===== config.mk =====
export PLATFORM = asap7
export DESIGN_NAME = puf_eval_ctrl_flat
export DESIGN_NICKNAME = d
export VERILOG_FILES = /design/src/rtl/puf_eval_ctrl_if.sv /design/src/rtl/puf_eval_ctrl.sv /design/src/flat_wrapper.sv
export SDC_FILE = /design/constraint.sdc
export NUM_CORES = 1
export LEC_CHECK = 0
export BUFFER_PORTS_ARGS = -buffer_cell BUFx2_ASAP7_75t_R
export CELL_PAD_IN_SITES_DETAIL_PLACEMENT = 2
export CELL_PAD_IN_SITES_GLOBAL_PLACEMENT = 2
export CORE_ASPECT_RATIO = 0.75
export CORE_MARGIN = 1
export CORE_UTILIZATION = 37
export CORNER = TC
export CTS_BUF_LIST = BUFx8_ASAP7_75t_R
export DETAILED_ROUTE_END_ITERATION = 6
export PLACE_DENSITY = 0.92
export SKIP_LAST_GASP = 1
export SYNTH_ARGS = -nofsm -noshare
export SYNTH_HDL_FRONTEND = slang
export SYNTH_SLANG_ARGS = --single-unit

===== constraint.sdc =====
# times in ps, capacitances in fF
create_clock -name clk -period 380 [get_ports clk]
set_clock_uncertainty 10 [all_clocks]
set_input_delay 38 -clock clk [delete_from_list [all_inputs] [get_ports clk]]
set_output_delay 38 -clock clk [all_outputs]
set_load 3 [all_outputs]

===== src/rtl/puf_eval_ctrl_if.sv =====
`default_nettype none
// ============================================================================
//  Module      : puf_eval_ctrl_if
//  Description : Control, oscillator-bank and result signals of the
//                ring-oscillator PUF evaluation controller.
//  Revision    : 1.0 - initial release
// ============================================================================
interface puf_eval_ctrl_if #(
   parameter int CNT_W = 16,
   parameter int NBITS = 8
) ();
   logic             start;
   logic             abort;
   logic [7:0]       challenge;
   logic [CNT_W-1:0] cnt_a;
   logic [CNT_W-1:0] cnt_b;
   logic             ro_en;
   logic [3:0]       sel_a;
   logic [3:0]       sel_b;
   logic             cnt_clr;
   logic             busy;
   logic             done;
   logic [NBITS-1:0] response;
   logic             tie;
   logic             sat;

   // Requester / oscillator-bank side
   modport master (
      output start, abort, challenge, cnt_a, cnt_b,
      input  ro_en, sel_a, sel_b, cnt_clr, busy, done, response, tie, sat
   );

   // Controller side
   modport slave (
      input  start, abort, challenge, cnt_a, cnt_b,
      output ro_en, sel_a, sel_b, cnt_clr, busy, done, response, tie, sat
   );
endinterface
`default_nettype wire


===== src/rtl/puf_eval_ctrl.sv =====
`default_nettype none
// ============================================================================
//  Module      : puf_eval_ctrl
//  Description : Sequences a ring-oscillator PUF: for each response bit it
//                clears the counters, runs both oscillator banks for a fixed
//                window, lets them settle and compares the two counts.
//  Revision    : 1.0 - initial release
// ============================================================================
module puf_eval_ctrl #(
   parameter int CNT_W         = 16,
   parameter int WIN_CYCLES    = 1024,
   parameter int SETTLE_CYCLES = 4,
   parameter int NBITS         = 8
) (
   input  wire logic       clk,
   input  wire logic       rst_n,   // active-high despite the name
   puf_eval_ctrl_if.slave  bus
);

   localparam logic [2:0] S_IDLE    = 3'd0;
   localparam logic [2:0] S_CLEAR   = 3'd1;
   localparam logic [2:0] S_RUN     = 3'd2;
   localparam logic [2:0] S_SETTLE  = 3'd3;
   localparam logic [2:0] S_COMPARE = 3'd4;
   localparam logic [2:0] S_DONE    = 3'd5;

   localparam logic [15:0] c_WIN_LAST    = 16'(WIN_CYCLES - 1);
   localparam logic [15:0] c_SETTLE_LAST = 16'(SETTLE_CYCLES - 1);
   localparam logic [3:0]  c_K_LAST      = 4'(NBITS - 1);

   logic [2:0]       r_state;
   logic [2:0]       w_next;
   logic [15:0]      r_tmr;
   logic [3:0]       r_k;
   logic [3:0]       r_sel_a;
   logic [3:0]       r_sel_b;
   logic [NBITS-1:0] r_resp;
   logic             r_tie;
   logic             r_sat;
   logic             r_ro_en;
   logic             w_accept;
   logic             w_gt;
   logic             w_eq;
   logic             w_full;
   logic             w_cnt_clr;
   logic             w_busy;
   logic             w_done;

   assign w_accept = (r_state == S_IDLE) && bus.start && !bus.abort;
   assign w_gt     = bus.cnt_a > bus.cnt_b;
   assign w_eq     = bus.cnt_a == bus.cnt_b;
   assign w_full   = (bus.cnt_a == {CNT_W{1'b1}}) || (bus.cnt_b == {CNT_W{1'b1}});

   // State register; ro_en is registered from the next state so no input reaches it combinationally
   always_ff @(posedge clk or posedge rst_n) begin
      if (rst_n) begin
         r_state <= S_IDLE;
         r_ro_en <= 1'b0;
      end else begin
         r_state <= w_next;
         r_ro_en <= (w_next == S_RUN);
      end
   end

   // Next-state logic; abort overrides every busy transition
   always_comb begin
      w_next = r_state;
      if (r_state == S_IDLE) begin
         if (w_accept) w_next = S_CLEAR;
      end else if (bus.abort) begin
         w_next = S_IDLE;
      end else begin
         case (r_state)
            S_CLEAR:   w_next = S_RUN;
            S_RUN:     if (r_tmr == c_WIN_LAST)    w_next = S_SETTLE;
            S_SETTLE:  if (r_tmr == c_SETTLE_LAST) w_next = S_COMPARE;
            S_COMPARE: w_next = (r_k == c_K_LAST) ? S_DONE : S_CLEAR;
            S_DONE:    w_next = S_IDLE;
            default:   w_next = S_IDLE;
         endcase
      end
   end

   // Output decode from the current state
   always_comb begin
      w_cnt_clr = 1'b0;
      w_busy    = 1'b1;
      w_done    = 1'b0;
      case (r_state)
         S_IDLE:  w_busy    = 1'b0;
         S_CLEAR: w_cnt_clr = 1'b1;
         S_DONE:  w_done    = 1'b1;
         default: ;
      endcase
   end

   // Window/settle timer: restarts on every state change, counts only while timing
   always_ff @(posedge clk or posedge rst_n) begin
      if (rst_n) begin
         r_tmr <= 16'd0;
      end else if (w_next != r_state) begin
         r_tmr <= 16'd0;
      end else if ((r_state == S_RUN) || (r_state == S_SETTLE)) begin
         r_tmr <= r_tmr + 16'd1;
      end
   end

   // Bit index, selects and result capture
   always_ff @(posedge clk or posedge rst_n) begin
      if (rst_n) begin
         r_k     <= 4'd0;
         r_sel_a <= 4'd0;
         r_sel_b <= 4'd0;
         r_resp  <= '0;
         r_tie   <= 1'b0;
         r_sat   <= 1'b0;
      end else if (w_accept) begin
         r_k     <= 4'd0;
         r_sel_a <= bus.challenge[3:0];
         r_sel_b <= bus.challenge[7:4];
         r_resp  <= '0;
         r_tie   <= 1'b0;
         r_sat   <= 1'b0;
      end else if ((r_state == S_COMPARE) && !bus.abort) begin
         for (int i = 0; i < NBITS; i++) begin
            if (r_k == 4'(i)) r_resp[i] <= w_gt;
         end
         if (w_eq)   r_tie <= 1'b1;
         if (w_full) r_sat <= 1'b1;
         // Advancing the selects by one per bit gives (base + k) mod 16
         if (r_k != c_K_LAST) begin
            r_k     <= r_k + 4'd1;
            r_sel_a <= r_sel_a + 4'd1;
            r_sel_b <= r_sel_b + 4'd1;
         end
      end
   end

   assign bus.ro_en    = r_ro_en;
   assign bus.cnt_clr  = w_cnt_clr;
   assign bus.busy     = w_busy;
   assign bus.done     = w_done;
   assign bus.sel_a    = r_sel_a;
   assign bus.sel_b    = r_sel_b;
   assign bus.response = r_resp;
   assign bus.tie      = r_tie;
   assign bus.sat      = r_sat;

endmodule
`default_nettype wire


===== src/flat_wrapper.sv =====
// flat-port wrapper written by rule: the top's interface ports become plain ports
module puf_eval_ctrl_flat 
#(
   parameter int CNT_W         = 16,
   parameter int WIN_CYCLES    = 1024,
   parameter int SETTLE_CYCLES = 4,
   parameter int NBITS         = 8
)
  (clk, rst_n, bus_start, bus_abort, bus_challenge, bus_cnt_a, bus_cnt_b, bus_ro_en, bus_sel_a, bus_sel_b, bus_cnt_clr, bus_busy, bus_done, bus_response, bus_tie, bus_sat);
  puf_eval_ctrl_if #(.CNT_W(CNT_W), .NBITS(NBITS)) bus_i ();
  input  wire logic clk;
  input  wire logic rst_n;
  input wire logic [$bits(bus_i.start)-1:0] bus_start;
  input wire logic [$bits(bus_i.abort)-1:0] bus_abort;
  input wire logic [$bits(bus_i.challenge)-1:0] bus_challenge;
  input wire logic [$bits(bus_i.cnt_a)-1:0] bus_cnt_a;
  input wire logic [$bits(bus_i.cnt_b)-1:0] bus_cnt_b;
  output wire logic [$bits(bus_i.ro_en)-1:0] bus_ro_en;
  output wire logic [$bits(bus_i.sel_a)-1:0] bus_sel_a;
  output wire logic [$bits(bus_i.sel_b)-1:0] bus_sel_b;
  output wire logic [$bits(bus_i.cnt_clr)-1:0] bus_cnt_clr;
  output wire logic [$bits(bus_i.busy)-1:0] bus_busy;
  output wire logic [$bits(bus_i.done)-1:0] bus_done;
  output wire logic [$bits(bus_i.response)-1:0] bus_response;
  output wire logic [$bits(bus_i.tie)-1:0] bus_tie;
  output wire logic [$bits(bus_i.sat)-1:0] bus_sat;
  assign bus_i.start = bus_start;
  assign bus_i.abort = bus_abort;
  assign bus_i.challenge = bus_challenge;
  assign bus_i.cnt_a = bus_cnt_a;
  assign bus_i.cnt_b = bus_cnt_b;
  assign bus_ro_en = bus_i.ro_en;
  assign bus_sel_a = bus_i.sel_a;
  assign bus_sel_b = bus_i.sel_b;
  assign bus_cnt_clr = bus_i.cnt_clr;
  assign bus_busy = bus_i.busy;
  assign bus_done = bus_i.done;
  assign bus_response = bus_i.response;
  assign bus_tie = bus_i.tie;
  assign bus_sat = bus_i.sat;
  puf_eval_ctrl #(.CNT_W(CNT_W), .WIN_CYCLES(WIN_CYCLES), .SETTLE_CYCLES(SETTLE_CYCLES), .NBITS(NBITS)) u_core (.clk(clk), .rst_n(rst_n), .bus(bus_i));
endmodule

==> summary.json, run 1 <==
{
  "timing": {
    "finalSetupViolCount": 0,
    "layout_worst_path_cycle_share_pct": 92.4,
    "layout_min_cycle_time_ps": 351,
    "relSlewSlack_pct": 53.0,
    "achievable-frequency_mhz": 2850,
    "final.hold.worst_slack_ps": 3.80,
    "slew_viol_final": 0,
    "fin_ws_ps": 29.0,
    "timing.final.hold_violations": 0,
    "grt_setup_unrepaired": "no",
    "max_slew.worst_pin.slew_ps": 150,
    "totalNegativeSetupSlack_ps": 0
  },
  "floorplanning": {
    "floorplan.io_pins": 66,
    "initial_standard_cell_utilization_of_the_core_pct": 37.6,
    "design.die.area_um2": 162,
    "horizontal_extent_of_the_die_um": 14.4,
    "floorplan.die.height_um": 11.3,
    "core-area_um2": 113,
    "row_count": 34
  },
  "clock_network": {
    "clkSlewWorstSetupHoldPaths_ps": 17,
    "cts_root_buf": "BUFx8",
    "post_cts.repair.setup_buffers": 0,
    "clock_tree_from_tritoncts": "done",
    "cts_inserted_buffers": 5,
    "clk-insertion-delay-late_ps": 48,
    "clock-sinks": 42,
    "cts_htree_levels": 2,
    "clockBufferDepth": 2
  },
  "run_status": {
    "run_status": "completed"
  },
  "global_routing": {
    "grt.total_usage_pct": 7.88,
    "grt_first_pass_wirelength_mm": 1.67,
    "largest_net_degree_at_the_start_of_global_routing": 43,
    "global_route.overflow_total": 0,
    "grt_pass1_vias": 3431
  },
  "min_path": {
    "worst_hold_path.num_cells": 2,
    "min-delay-path-class": "primary input to flip-flop",
    "hold_start": "bus_abort",
    "hold_critical_path_endpoint": "u_core.r_state[2]$_DFF_PP0_"
  },
  "layout": {
    "layout.filler_cells": 768,
    "layout.core_utilization_pct": 46.2,
    "layout.cell_area.non_filler_um2": 52.3,
    "ant_cells": 0,
    "area_growth_syn_to_layout_pct": 23.0,
    "area_of_combinational_cells_with_multiple_inputs_um2": 23.5,
    "layout-drive-gt1-share_pct": 35.8,
    "sequential_cell_area_um2": 15.9,
    "nets": 474
  },
  "logic_synthesis": {
    "synth-seq-cells": 42,
    "yosysWarningCount": 1,
    "post_synth_inst_count": 314,
    "post_synth_main_area_contributors": "DFFASRHQNx1 (37%), XNOR2x2 (6.8%), AND3x1 (5.8%), INVx1 (4.9%), AO21x1 (4.3%)",
    "post_synth_instance_area_um2": 42.5,
    "async_reset_ff_share_pct": 100,
    "ys_top_cells_by_count": "INVx1 (48), DFFASRHQNx1 (42), AND3x1 (28)",
    "synth_top_area_share_pct": 37.5,
    "synth.lib_cells_used.distinct": 42,
    "seq_area_frac_synth_pct": 37.5,
    "yosysMostFrequentCell": "INVx1",
    "dominantRegCellSynth": "DFFASRHQNx1",
    "synthDominantAreaCellType": "DFFASRHQNx1",
    "postSynthAreaPerCell_um2": 0.135
  },
  "power_and_ir_drop": {
    "total_leakage_power_nw": 38.7,
    "power.ir.vdd_worst_mv": 1.45,
    "powerDensity_mw_per_mm2": 5280
  },
  "placement": {
    "routabilityCongestion": 0.524,
    "dpl_worst_slack_ps": 36.4,
    "post-dp-hpwl_um": 797,
    "port-buffer-count": 65,
    "dpl-instance-area_um2": 51.1
  },
  "setup_path": {
    "worst_r2r_startpoint": "u_core.r_tmr[5]$_DFFE_PP0P_",
    "timing_worst_setup_path_type": "flip-flop to flip-flop",
    "reg2reg_to": "u_core.r_tmr[9]$_DFFE_PP0P_",
    "crit_path_max_fanout": 16,
    "crit_required_ps": 412,
    "endpoint_kind": "flip-flop",
    "startpoint_type": "flip-flop",
    "worst-r2r-cell-count": 6,
    "timing.reg2reg.setup_slack_ps": 29,
    "worst-endpoint-arrival_ps": 383
  },
  "detailed_routing": {
    "vias_per_cell": 6.74,
    "ant_nets": 0,
    "detail_route.wl_per_cell_um": 2.05,
    "detail_route.drc_violations": 0,
    "drt-pass1-iter-count": 3,
    "drt_first_iter_violations": 90,
    "dr_total_vias": 3359,
    "routed_wl_mm": 1.02
  },
  "job": {
    "max-cap-violations": 0
  }
}
[critical path, cell delays in order, from the launching register on]
cell	delay [ps]
DFFASRHQNx1	84
OR5x1	65
OR3x1	38
OAI21x1	15
AO21x1	24
AOI22x1	43
OA211x2	63
[routing by layer]
metal / vias up / track usage, % / routed length, um
M7: - / 0 / 0
M6: 0 / 0 / 0
M5: 0 / 1.96 / 28
M4: 34 / 2.18 / 75
M3: 173 / 16.1 / 493
M2: 1864 / 18.0 / 422
M1: 1288 / - / -
[through the flow]
step | std cells | total power, mW
after global placement | 489 | 0.185
after global routing | 498 | 0.286
after CTS | 498 | 0.277
final | 498 | 0.276
after floorplan | 355 | 0.160
after detailed placement | 489 | 0.187
[timing repair]
action | CTS | global route
hold buffers | 2 | 0
hold endpoints to repair | 2 | 0
gates resized for setup | 0 | 0
[report_power, final]
group / internal, mW / leakage, nW / total (mW) / switching (mW)
Sequential: 0.0890 / 6.18 / 0.0963 / 0.00733
Clock: 0.0463 / 1.30 / 0.0907 / 0.0444
Combinational: 0.0411 / 31.2 / 0.0889 / 0.0477
Total: 0.176 / 38.7 / 0.276 / 0.0994
[sequential cells by signal, indices dropped and copies added, names as in the netlist]
name	flops
u_core.r_tmr	16
u_core.bus.response	8
u_core.bus.sel_a	4
u_core.bus.sel_b	4
u_core.r_k	4
u_core.r_state	3
u_core.bus.ro_en	1
u_core.bus.sat	1
u_core.bus.tie	1
[final cells by class]
type                    instances  share of cell area, %
clock buffers                   5                   1.67
clock inverters                 2                  0.223
inverters                      49                   4.13
multi-input cells             212                   45.0
flip-flops and latches         42                   30.5
well taps                      68                   3.79
tie cells                      42                   3.51
repair buffers                 78                   11.2
[worst max-delay path by stage]
stage | startpoint | end | cells after the start
after floorplan | u_core.r_tmr[0]$_DFFE_PP0P_ | u_core.r_tmr[15]$_DFFE_PP0P_ | 7
after global placement | u_core.r_tmr[5]$_DFFE_PP0P_ | u_core.r_tmr[9]$_DFFE_PP0P_ | 6
after detailed placement | u_core.r_tmr[4]$_DFFE_PP0P_ | u_core.r_tmr[15]$_DFFE_PP0P_ | 6
after CTS | u_core.r_tmr[2]$_DFFE_PP0P_ | u_core.r_tmr[15]$_DFFE_PP0P_ | 6
after global routing | u_core.r_tmr[5]$_DFFE_PP0P_ | u_core.r_tmr[9]$_DFFE_PP0P_ | 6
final | u_core.r_tmr[5]$_DFFE_PP0P_ | u_core.r_tmr[9]$_DFFE_PP0P_ | 6
[cell usage in the layout (no fill, tap or decap), drive strengths merged]
| cell | Yosys | final |
|---|---|---|
| AOI221 | 2 | 2 |
| OR4 | 10 | 10 |
| AO221 | 1 | 1 |
| OAI22 | 1 | 1 |
| AO211 | 1 | 1 |
| OA222 | 2 | 2 |
| OA31 | 1 | 1 |
| AND3 | 28 | 28 |
| OR2 | 4 | 4 |
| OA22 | 1 | 1 |
| NOR2 | 4 | 4 |
| OAI21 | 7 | 7 |
| OA21 | 3 | 3 |
| XOR2 | 6 | 6 |
| DFFASRHQN | 42 | 42 |
| AND5 | 5 | 5 |
| NAND3 | 2 | 2 |
| AOI21 | 3 | 3 |
| AO22 | 3 | 3 |
| NAND2 | 16 | 16 |
| AND2 | 18 | 18 |
| MAJ | 1 | 1 |
| TIEHI | 1 | 42 |
| AO32 | 1 | 1 |
| BUF | 10 | 83 |
| OR5 | 3 | 3 |
| INV | 49 | 51 |
| OA211 | 9 | 9 |
| AOI211 | 1 | 1 |
| XNOR2 | 18 | 18 |
| OR3 | 18 | 18 |
| AOI22 | 2 | 2 |
| AO21 | 21 | 21 |
| NOR3 | 7 | 7 |
| AND4 | 13 | 13 |
[logic make-up after synthesis]
family | Yosys count | share of synthesized area [%]
and+or+nand+nor | 128 | 29.6
AOI/OAI and AO/OA | 59 | 16.4
buffers and inverters | 59 | 7.04
DFF | 42 | 37.5
xor gates and xnor gates | 24 | 9.06
adders and majority gates | 1 | 0.309
other | 1 | 0.103
Note: power is estimated with default switching activity, not from simulation.
==> inputs of run 2 (changes only) <==
- CORE_UTILIZATION: 37 -> 36
- PLACE_DENSITY: 0.92 -> 0.9
==> run 2 against run 1 <==
  * Die area is 2.3% higher
  * Power is 0.25% higher
  * Global-route usage is 0.48 points lower
  * Critical path depth stayed put
  * Sequential cell count stayed put
  * Register-to-register slack hardly changed
  * Utilization is 0.41 points lower
  * Cell area is 0.42% higher
  * First-iteration DRC count is 71% lower
  * Final cell count is 0.60% higher
  * Combinational power hardly changed
  * Clock power is 0.6% higher
  * Critical endpoint is now u_core.r_tmr[15]$_DFFE_PP0P_
  * Largest power group unchanged
==> summary.json, run 2 (same netlist as run 1, synthesis figures left out) <==
{
  "global_routing": {
    "global_route.overflow_total": 0,
    "grt.total_usage_pct": 7.40,
    "largest_net_degree_at_the_start_of_global_routing": 43,
    "grt_pass1_vias": 3385,
    "grt_first_pass_wirelength_mm": 1.64
  },
  "detailed_routing": {
    "m3RoutedLength_um": 475,
    "drt_first_iter_violations": 26,
    "drt-m2-wl_um": 420,
    "routed_wl_um": 990,
    "vias_per_cell": 6.69,
    "ant_nets": 0,
    "wl_m4_um": 69,
    "detail_route.drc_violations": 0,
    "detail_route.wl_per_cell_um": 1.98,
    "dr_total_vias": 3351,
    "drt-pass1-iter-count": 3
  },
  "placement": {
    "dpl-instance-area_um2": 51.3,
    "dpl_worst_slack_ps": 35.5,
    "post-dp-hpwl_um": 815,
    "port-buffer-count": 65,
    "routabilityCongestion": 0.525
  },
  "clock_network": {
    "cts_root_buf": "BUFx8",
    "clock-sinks": 42,
    "clkSlewWorstSetupHoldPaths_ps": 18,
    "clockBufferDepth": 2,
    "postCtsResizedCells": 0,
    "clk-insertion-delay-late_ps": 49,
    "cts_htree_levels": 2,
    "cts_inserted_buffers": 5,
    "clock_tree_from_tritoncts": "done"
  },
  "setup_path": {
    "crit_required_ps": 401,
    "timing_worst_setup_path_type": "flip-flop to flip-flop",
    "startpoint_type": "flip-flop",
    "endpoint_kind": "flip-flop",
    "worst-endpoint-arrival_ps": 371,
    "crit_path_max_fanout": 5
  },
  "timing": {
    "timing.final.hold_violations": 0,
    "layout_min_cycle_time_ps": 350,
    "layout_worst_path_cycle_share_pct": 92.2,
    "relSlewSlack_pct": 53.9,
    "grt_setup_unrepaired": "no",
    "totalNegativeSetupSlack_ps": 0,
    "finalSetupViolCount": 0,
    "fin_ws_ps": 29.8,
    "achievable-frequency_mhz": 2860,
    "max_slew.worst_pin.slew_ps": 148,
    "final.hold.worst_slack_ps": 1.96,
    "slew_viol_final": 0
  },
  "layout": {
    "largest_reg_flops": 16,
    "layout_commonest_cell": "BUFx2",
    "area_growth_syn_to_layout_pct": 23.5,
    "layout-drive-gt1-share_pct": 35.8,
    "layout.cell_area.non_filler_um2": 52.5,
    "layout.filler_cells": 740,
    "area_of_combinational_cells_with_multiple_inputs_um2": 23.5,
    "final_cell_mix": "BUFx2 (67), INVx1 (50), DFFASRHQNx1 (42), TIEHIx1 (42), AND3x1 (28)",
    "top_register": "u_core.r_tmr",
    "ant_cells": 0,
    "nets": 476,
    "sequential_cell_area_um2": 15.9
  },
  "power_and_ir_drop": {
    "powerDensity_mw_per_mm2": 5270,
    "power_frac_seq_pct": 34.9,
    "power.ir.vdd_worst_mv": 2.05,
    "sw_frac_of_total_pct": 35.9,
    "power.total_mw": 0.277,
    "intPower_mw": 0.177,
    "clk_pwr_share_pct": 33.0,
    "p_sw_mw": 0.0992,
    "total_leakage_power_nw": 39.0,
    "combPwrFrac_pct": 32.2
  },
  "run_status": {
    "run_status": "completed"
  },
  "floorplanning": {
    "horizontal_extent_of_the_die_um": 14.5,
    "initial_standard_cell_utilization_of_the_core_pct": 37.1,
    "design.die.area_um2": 166,
    "floorplan.io_pins": 66,
    "floorplan.die.height_um": 11.4,
    "row_count": 34,
    "core-area_um2": 115
  },
  "job": {
    "max-cap-violations": 0
  },
  "min_path": {
    "min-delay-path-class": "primary input to flip-flop"
  }
}
[run 2: cell count changes in the layout (fill, tap and decap cells not counted)]
cell	delta
INVx3	+1
INVx2	-2
BUFx3	+2
INVx1	+2
[run 2: repair_timing]
| item | in CTS | in global routing |
|---|---|---|
| setup buffers | 0 | 0 |
| hold endpoints to repair | 2 | 0 |
| hold buffers | 2 | 0 |
[run 2: critical path: stages (launching register included)]
cell	delay [ps]
DFFASRHQNx1	73
OR5x1	57
OR3x1	35
OR4x2	55
OR4x1	46
XOR2x2	37
AND2x4	18
[run 2: area by class of cell]
| type | instances | share of cell area (%) |
|---|---|---|
| clock buffers | 5 | 1.67 |
| clock inverters | 3 | 0.306 |
| inverters | 49 | 4.11 |
| multi-input cells | 212 | 44.8 |
| flip-flops and latches | 42 | 30.3 |
| well taps | 68 | 3.78 |
| tie cells | 42 | 3.50 |
| repair buffers | 80 | 11.5 |
[run 2: worst paths after layout]
| path | startpoint | cells past startpoint | end | slack (ps) |
|---|---|---|---|---|
| setup / recovery | u_core.r_tmr[3]$_DFFE_PP0P_ | 6 | u_core.r_tmr[15]$_DFFE_PP0P_ | 30 |
| hold / removal | bus_abort | 2 | u_core.r_state[2]$_DFF_PP0_ | 2 |
| setup reg to reg | u_core.r_tmr[3]$_DFFE_PP0P_ | 6 | u_core.r_tmr[15]$_DFFE_PP0P_ | 30 |
| hold reg to reg | u_core.bus.tie$_DFFE_PP0P_ | 2 | u_core.bus.tie$_DFFE_PP0P_ | 63 |
| max in group asynchronous | rst_n | 3 | u_core.r_tmr[7]$_DFFE_PP0P_ | 304 |
| min in group asynchronous | rst_n | 3 | u_core.r_tmr[13]$_DFFE_PP0P_ | 15 |
[run 2: power by group through the flow]
stage          registers [mW]  clock network (mW)  logic, mW
6_report               0.0964              0.0912     0.0890
5_1_grt                0.0968              0.0955     0.0938
4_1_cts                0.0964              0.0919     0.0896
3_5_place_dp           0.0985                   0     0.0890
3_3_place_gp           0.0981                   0     0.0873
2_1_floorplan          0.0970                   0     0.0627
[run 2: stage by stage]
| stage | utilization [%] | std cells |
|---|---|---|
| floorplan | - | 355 |
| global placement | 44.8 | 491 |
| detailed placement | 44.8 | 491 |
| CTS | 45.8 | 501 |
| global route | 45.8 | 501 |
| finish | 45.8 | 501 |
[run 2: layer usage]
layer  track usage (%)  vias up  share of wire [%]
M4                2.26       27                7.0
M7                   0        -                  0
M2                17.4     1890                 42
M6                   0        0                  0
M5                1.67        0                2.4
M1                   -     1293                  -
M3                14.7      141                 48
==> inputs of run 3 (changes only) <==
- BUFFER_PORTS_ARGS: -buffer_cell BUFx2_ASAP7_75t_R -> -buffer_cell BUFx4_ASAP7_75t_R
- CAP_MARGIN: unset -> 20
==> run 3 against run 2 <==
  * Power rose by 6.0%
  * Sequential power fell by 0.4%
  * Setup slack worse by 1.7 ps
  * First-iteration DRC count rose to 4.9 times the previous value
  * Sequential share of layout area fell by 0.98 points
  * Critical endpoint unchanged
==> summary.json, run 3 (same netlist as run 1, synthesis figures left out) <==
{
  "run_status": {
    "run_status": "completed"
  },
  "global_routing": {
    "global_route.overflow_total": 0,
    "largest_net_degree_at_the_start_of_global_routing": 43,
    "grt_use_m4_pct": 2.60,
    "globalRoutem3Util_pct": 13.8,
    "grt_first_pass_wirelength_mm": 1.62,
    "grt.total_usage_pct": 7.36,
    "grt_pass1_vias": 3263,
    "grtUsagem2_pct": 17.9,
    "busiest_layer": "M2"
  },
  "clock_network": {
    "clock_tree_from_tritoncts": "done",
    "hold_buffers": 0,
    "clockBufferDepth": 2,
    "cts_htree_levels": 2,
    "clkSlewWorstSetupHoldPaths_ps": 17,
    "cts_root_buf": "BUFx8",
    "clk-insertion-delay-late_ps": 48,
    "post_cts.repair.setup_buffers": 0,
    "cts_inserted_buffers": 5,
    "clock-sinks": 42,
    "postCtsResizedCells": 0
  },
  "floorplanning": {
    "initial_standard_cell_utilization_of_the_core_pct": 37.1,
    "row_count": 34,
    "core-area_um2": 115,
    "floorplan.io_pins": 66,
    "horizontal_extent_of_the_die_um": 14.5,
    "design.die.area_um2": 166,
    "floorplan.die.height_um": 11.4
  },
  "layout": {
    "layout_commonest_cell": "BUFx4",
    "layout-drive-gt1-share_pct": 35.7,
    "layout.cell_area.non_filler_um2": 54.2,
    "nets": 473,
    "largest_reg_flops": 16,
    "final_cell_mix": "BUFx4 (65), INVx1 (48), DFFASRHQNx1 (42), TIEHIx1 (42), AND3x1 (28)",
    "ant_cells": 0,
    "area_growth_syn_to_layout_pct": 27.7,
    "top_register": "u_core.r_tmr"
  },
  "detailed_routing": {
    "dr_total_vias": 3333,
    "drt_first_iter_violations": 128,
    "ant_nets": 0,
    "drt-pass1-iter-count": 4,
    "detail_route.drc_violations": 0,
    "routed_wl_um": 994,
    "vias_per_cell": 6.71,
    "detail_route.wl_per_cell_um": 2.00
  },
  "timing": {
    "timing.final.hold_violations": 0,
    "slew_viol_final": 0,
    "totalNegativeSetupSlack_ps": 0,
    "layout_worst_path_cycle_share_pct": 92.6,
    "achievable-frequency_mhz": 2840,
    "max_slew.worst_pin.slew_ps": 148,
    "relSlewSlack_pct": 53.9,
    "grt_setup_unrepaired": "no",
    "finalSetupViolCount": 0,
    "layout_min_cycle_time_ps": 352
  },
  "setup_path": {
    "timing_worst_setup_path_type": "flip-flop to flip-flop",
    "crit_required_ps": 402,
    "endpoint_kind": "flip-flop",
    "crit_path_max_fanout": 5,
    "timing.reg2reg.setup_slack_ps": 28,
    "startpoint_type": "flip-flop",
    "worst-endpoint-arrival_ps": 374
  },
  "min_path": {
    "min-delay-path-class": "primary input to flip-flop"
  },
  "power_and_ir_drop": {
    "powerDensity_mw_per_mm2": 5410,
    "power.ir.vdd_worst_mv": 2.04,
    "total_leakage_power_nw": 42.8
  },
  "placement": {
    "post-dp-hpwl_um": 802,
    "port-buffer-count": 65,
    "routabilityCongestion": 0.529,
    "dpl-instance-area_um2": 53.1
  },
  "job": {
    "max-cap-violations": 0
  }
}
-- run 3: changes by cell type in the layout (fill, tap and decap cells not counted) --
cell | previous run | this run
BUFx8 | 5 | 6
INVx1 | 50 | 48
BUFx4 | 0 | 65
BUFx3 | 13 | 12
BUFx2 | 67 | 0
-- run 3: layout make-up --
cell class,instances,area [um2]
fillers,743,60.3
multi-input cells,212,23.5
flip-flops and latches,42,15.9
repair buffers,77,7.68
inverters,49,2.16
well taps,68,1.98
tie cells,42,1.84
clock buffers,6,1.05
clock inverters,1,0.0729
-- run 3: worst max-delay path: stages (launching register included) --
cell and delay (ps):
DFFASRHQNx1 73, OR5x1 58, OR3x1 35, OR4x2 55, OR4x1 47, XOR2x2 38, AND2x4 18
-- run 3: path summary, 6_finish.rpt --
| path | startpoint | end | cells past startpoint |
|---|---|---|---|
| max | u_core.r_tmr[3]$_DFFE_PP0P_ | u_core.r_tmr[15]$_DFFE_PP0P_ | 6 |
| min | bus_abort | u_core.r_state[2]$_DFF_PP0_ | 2 |
| max reg2reg | u_core.r_tmr[3]$_DFFE_PP0P_ | u_core.r_tmr[15]$_DFFE_PP0P_ | 6 |
| min reg2reg | u_core.bus.tie$_DFFE_PP0P_ | u_core.bus.tie$_DFFE_PP0P_ | 2 |
| max in group asynchronous | rst_n | u_core.r_state[1]$_DFF_PP0_ | 3 |
| min in group asynchronous | rst_n | u_core.bus.response[4]$_DFFE_PP0P_ | 3 |
-- run 3: report_power, final --
| group | switching [mW] | leakage, nW | total, mW | internal, mW |
|---|---|---|---|---|
| sequential | 0.00707 | 6.18 | 0.0960 | 0.0890 |
| combinational | 0.0478 | 35.1 | 0.0976 | 0.0498 |
| clock | 0.0449 | 1.51 | 0.0996 | 0.0548 |
-- run 3: through the flow --
stage          hold WS (ps)  cells  setup slack, ps  util [%]  total power [mW]
6_report               3.09    497             28.1      47.4             0.293
2_1_floorplan          35.9    355             21.6         -             0.160
3_5_place_dp           55.4    490             33.9      46.4             0.196
5_1_grt                2.74    497             19.7      47.4             0.303
3_3_place_gp           54.5    490             42.1      46.4             0.194
4_1_cts                2.70    497             30.1      47.4             0.295
-- run 3: metal layers --
layer | vias to the layer above | part of all wire (%) | wire [um]
M7 | - | 0 | 0
M6 | 0 | 0 | 0
M5 | 0 | 2.8 | 28
M4 | 29 | 7.8 | 78
M3 | 149 | 46 | 458
M2 | 1869 | 43 | 428
M1 | 1286 | - | -
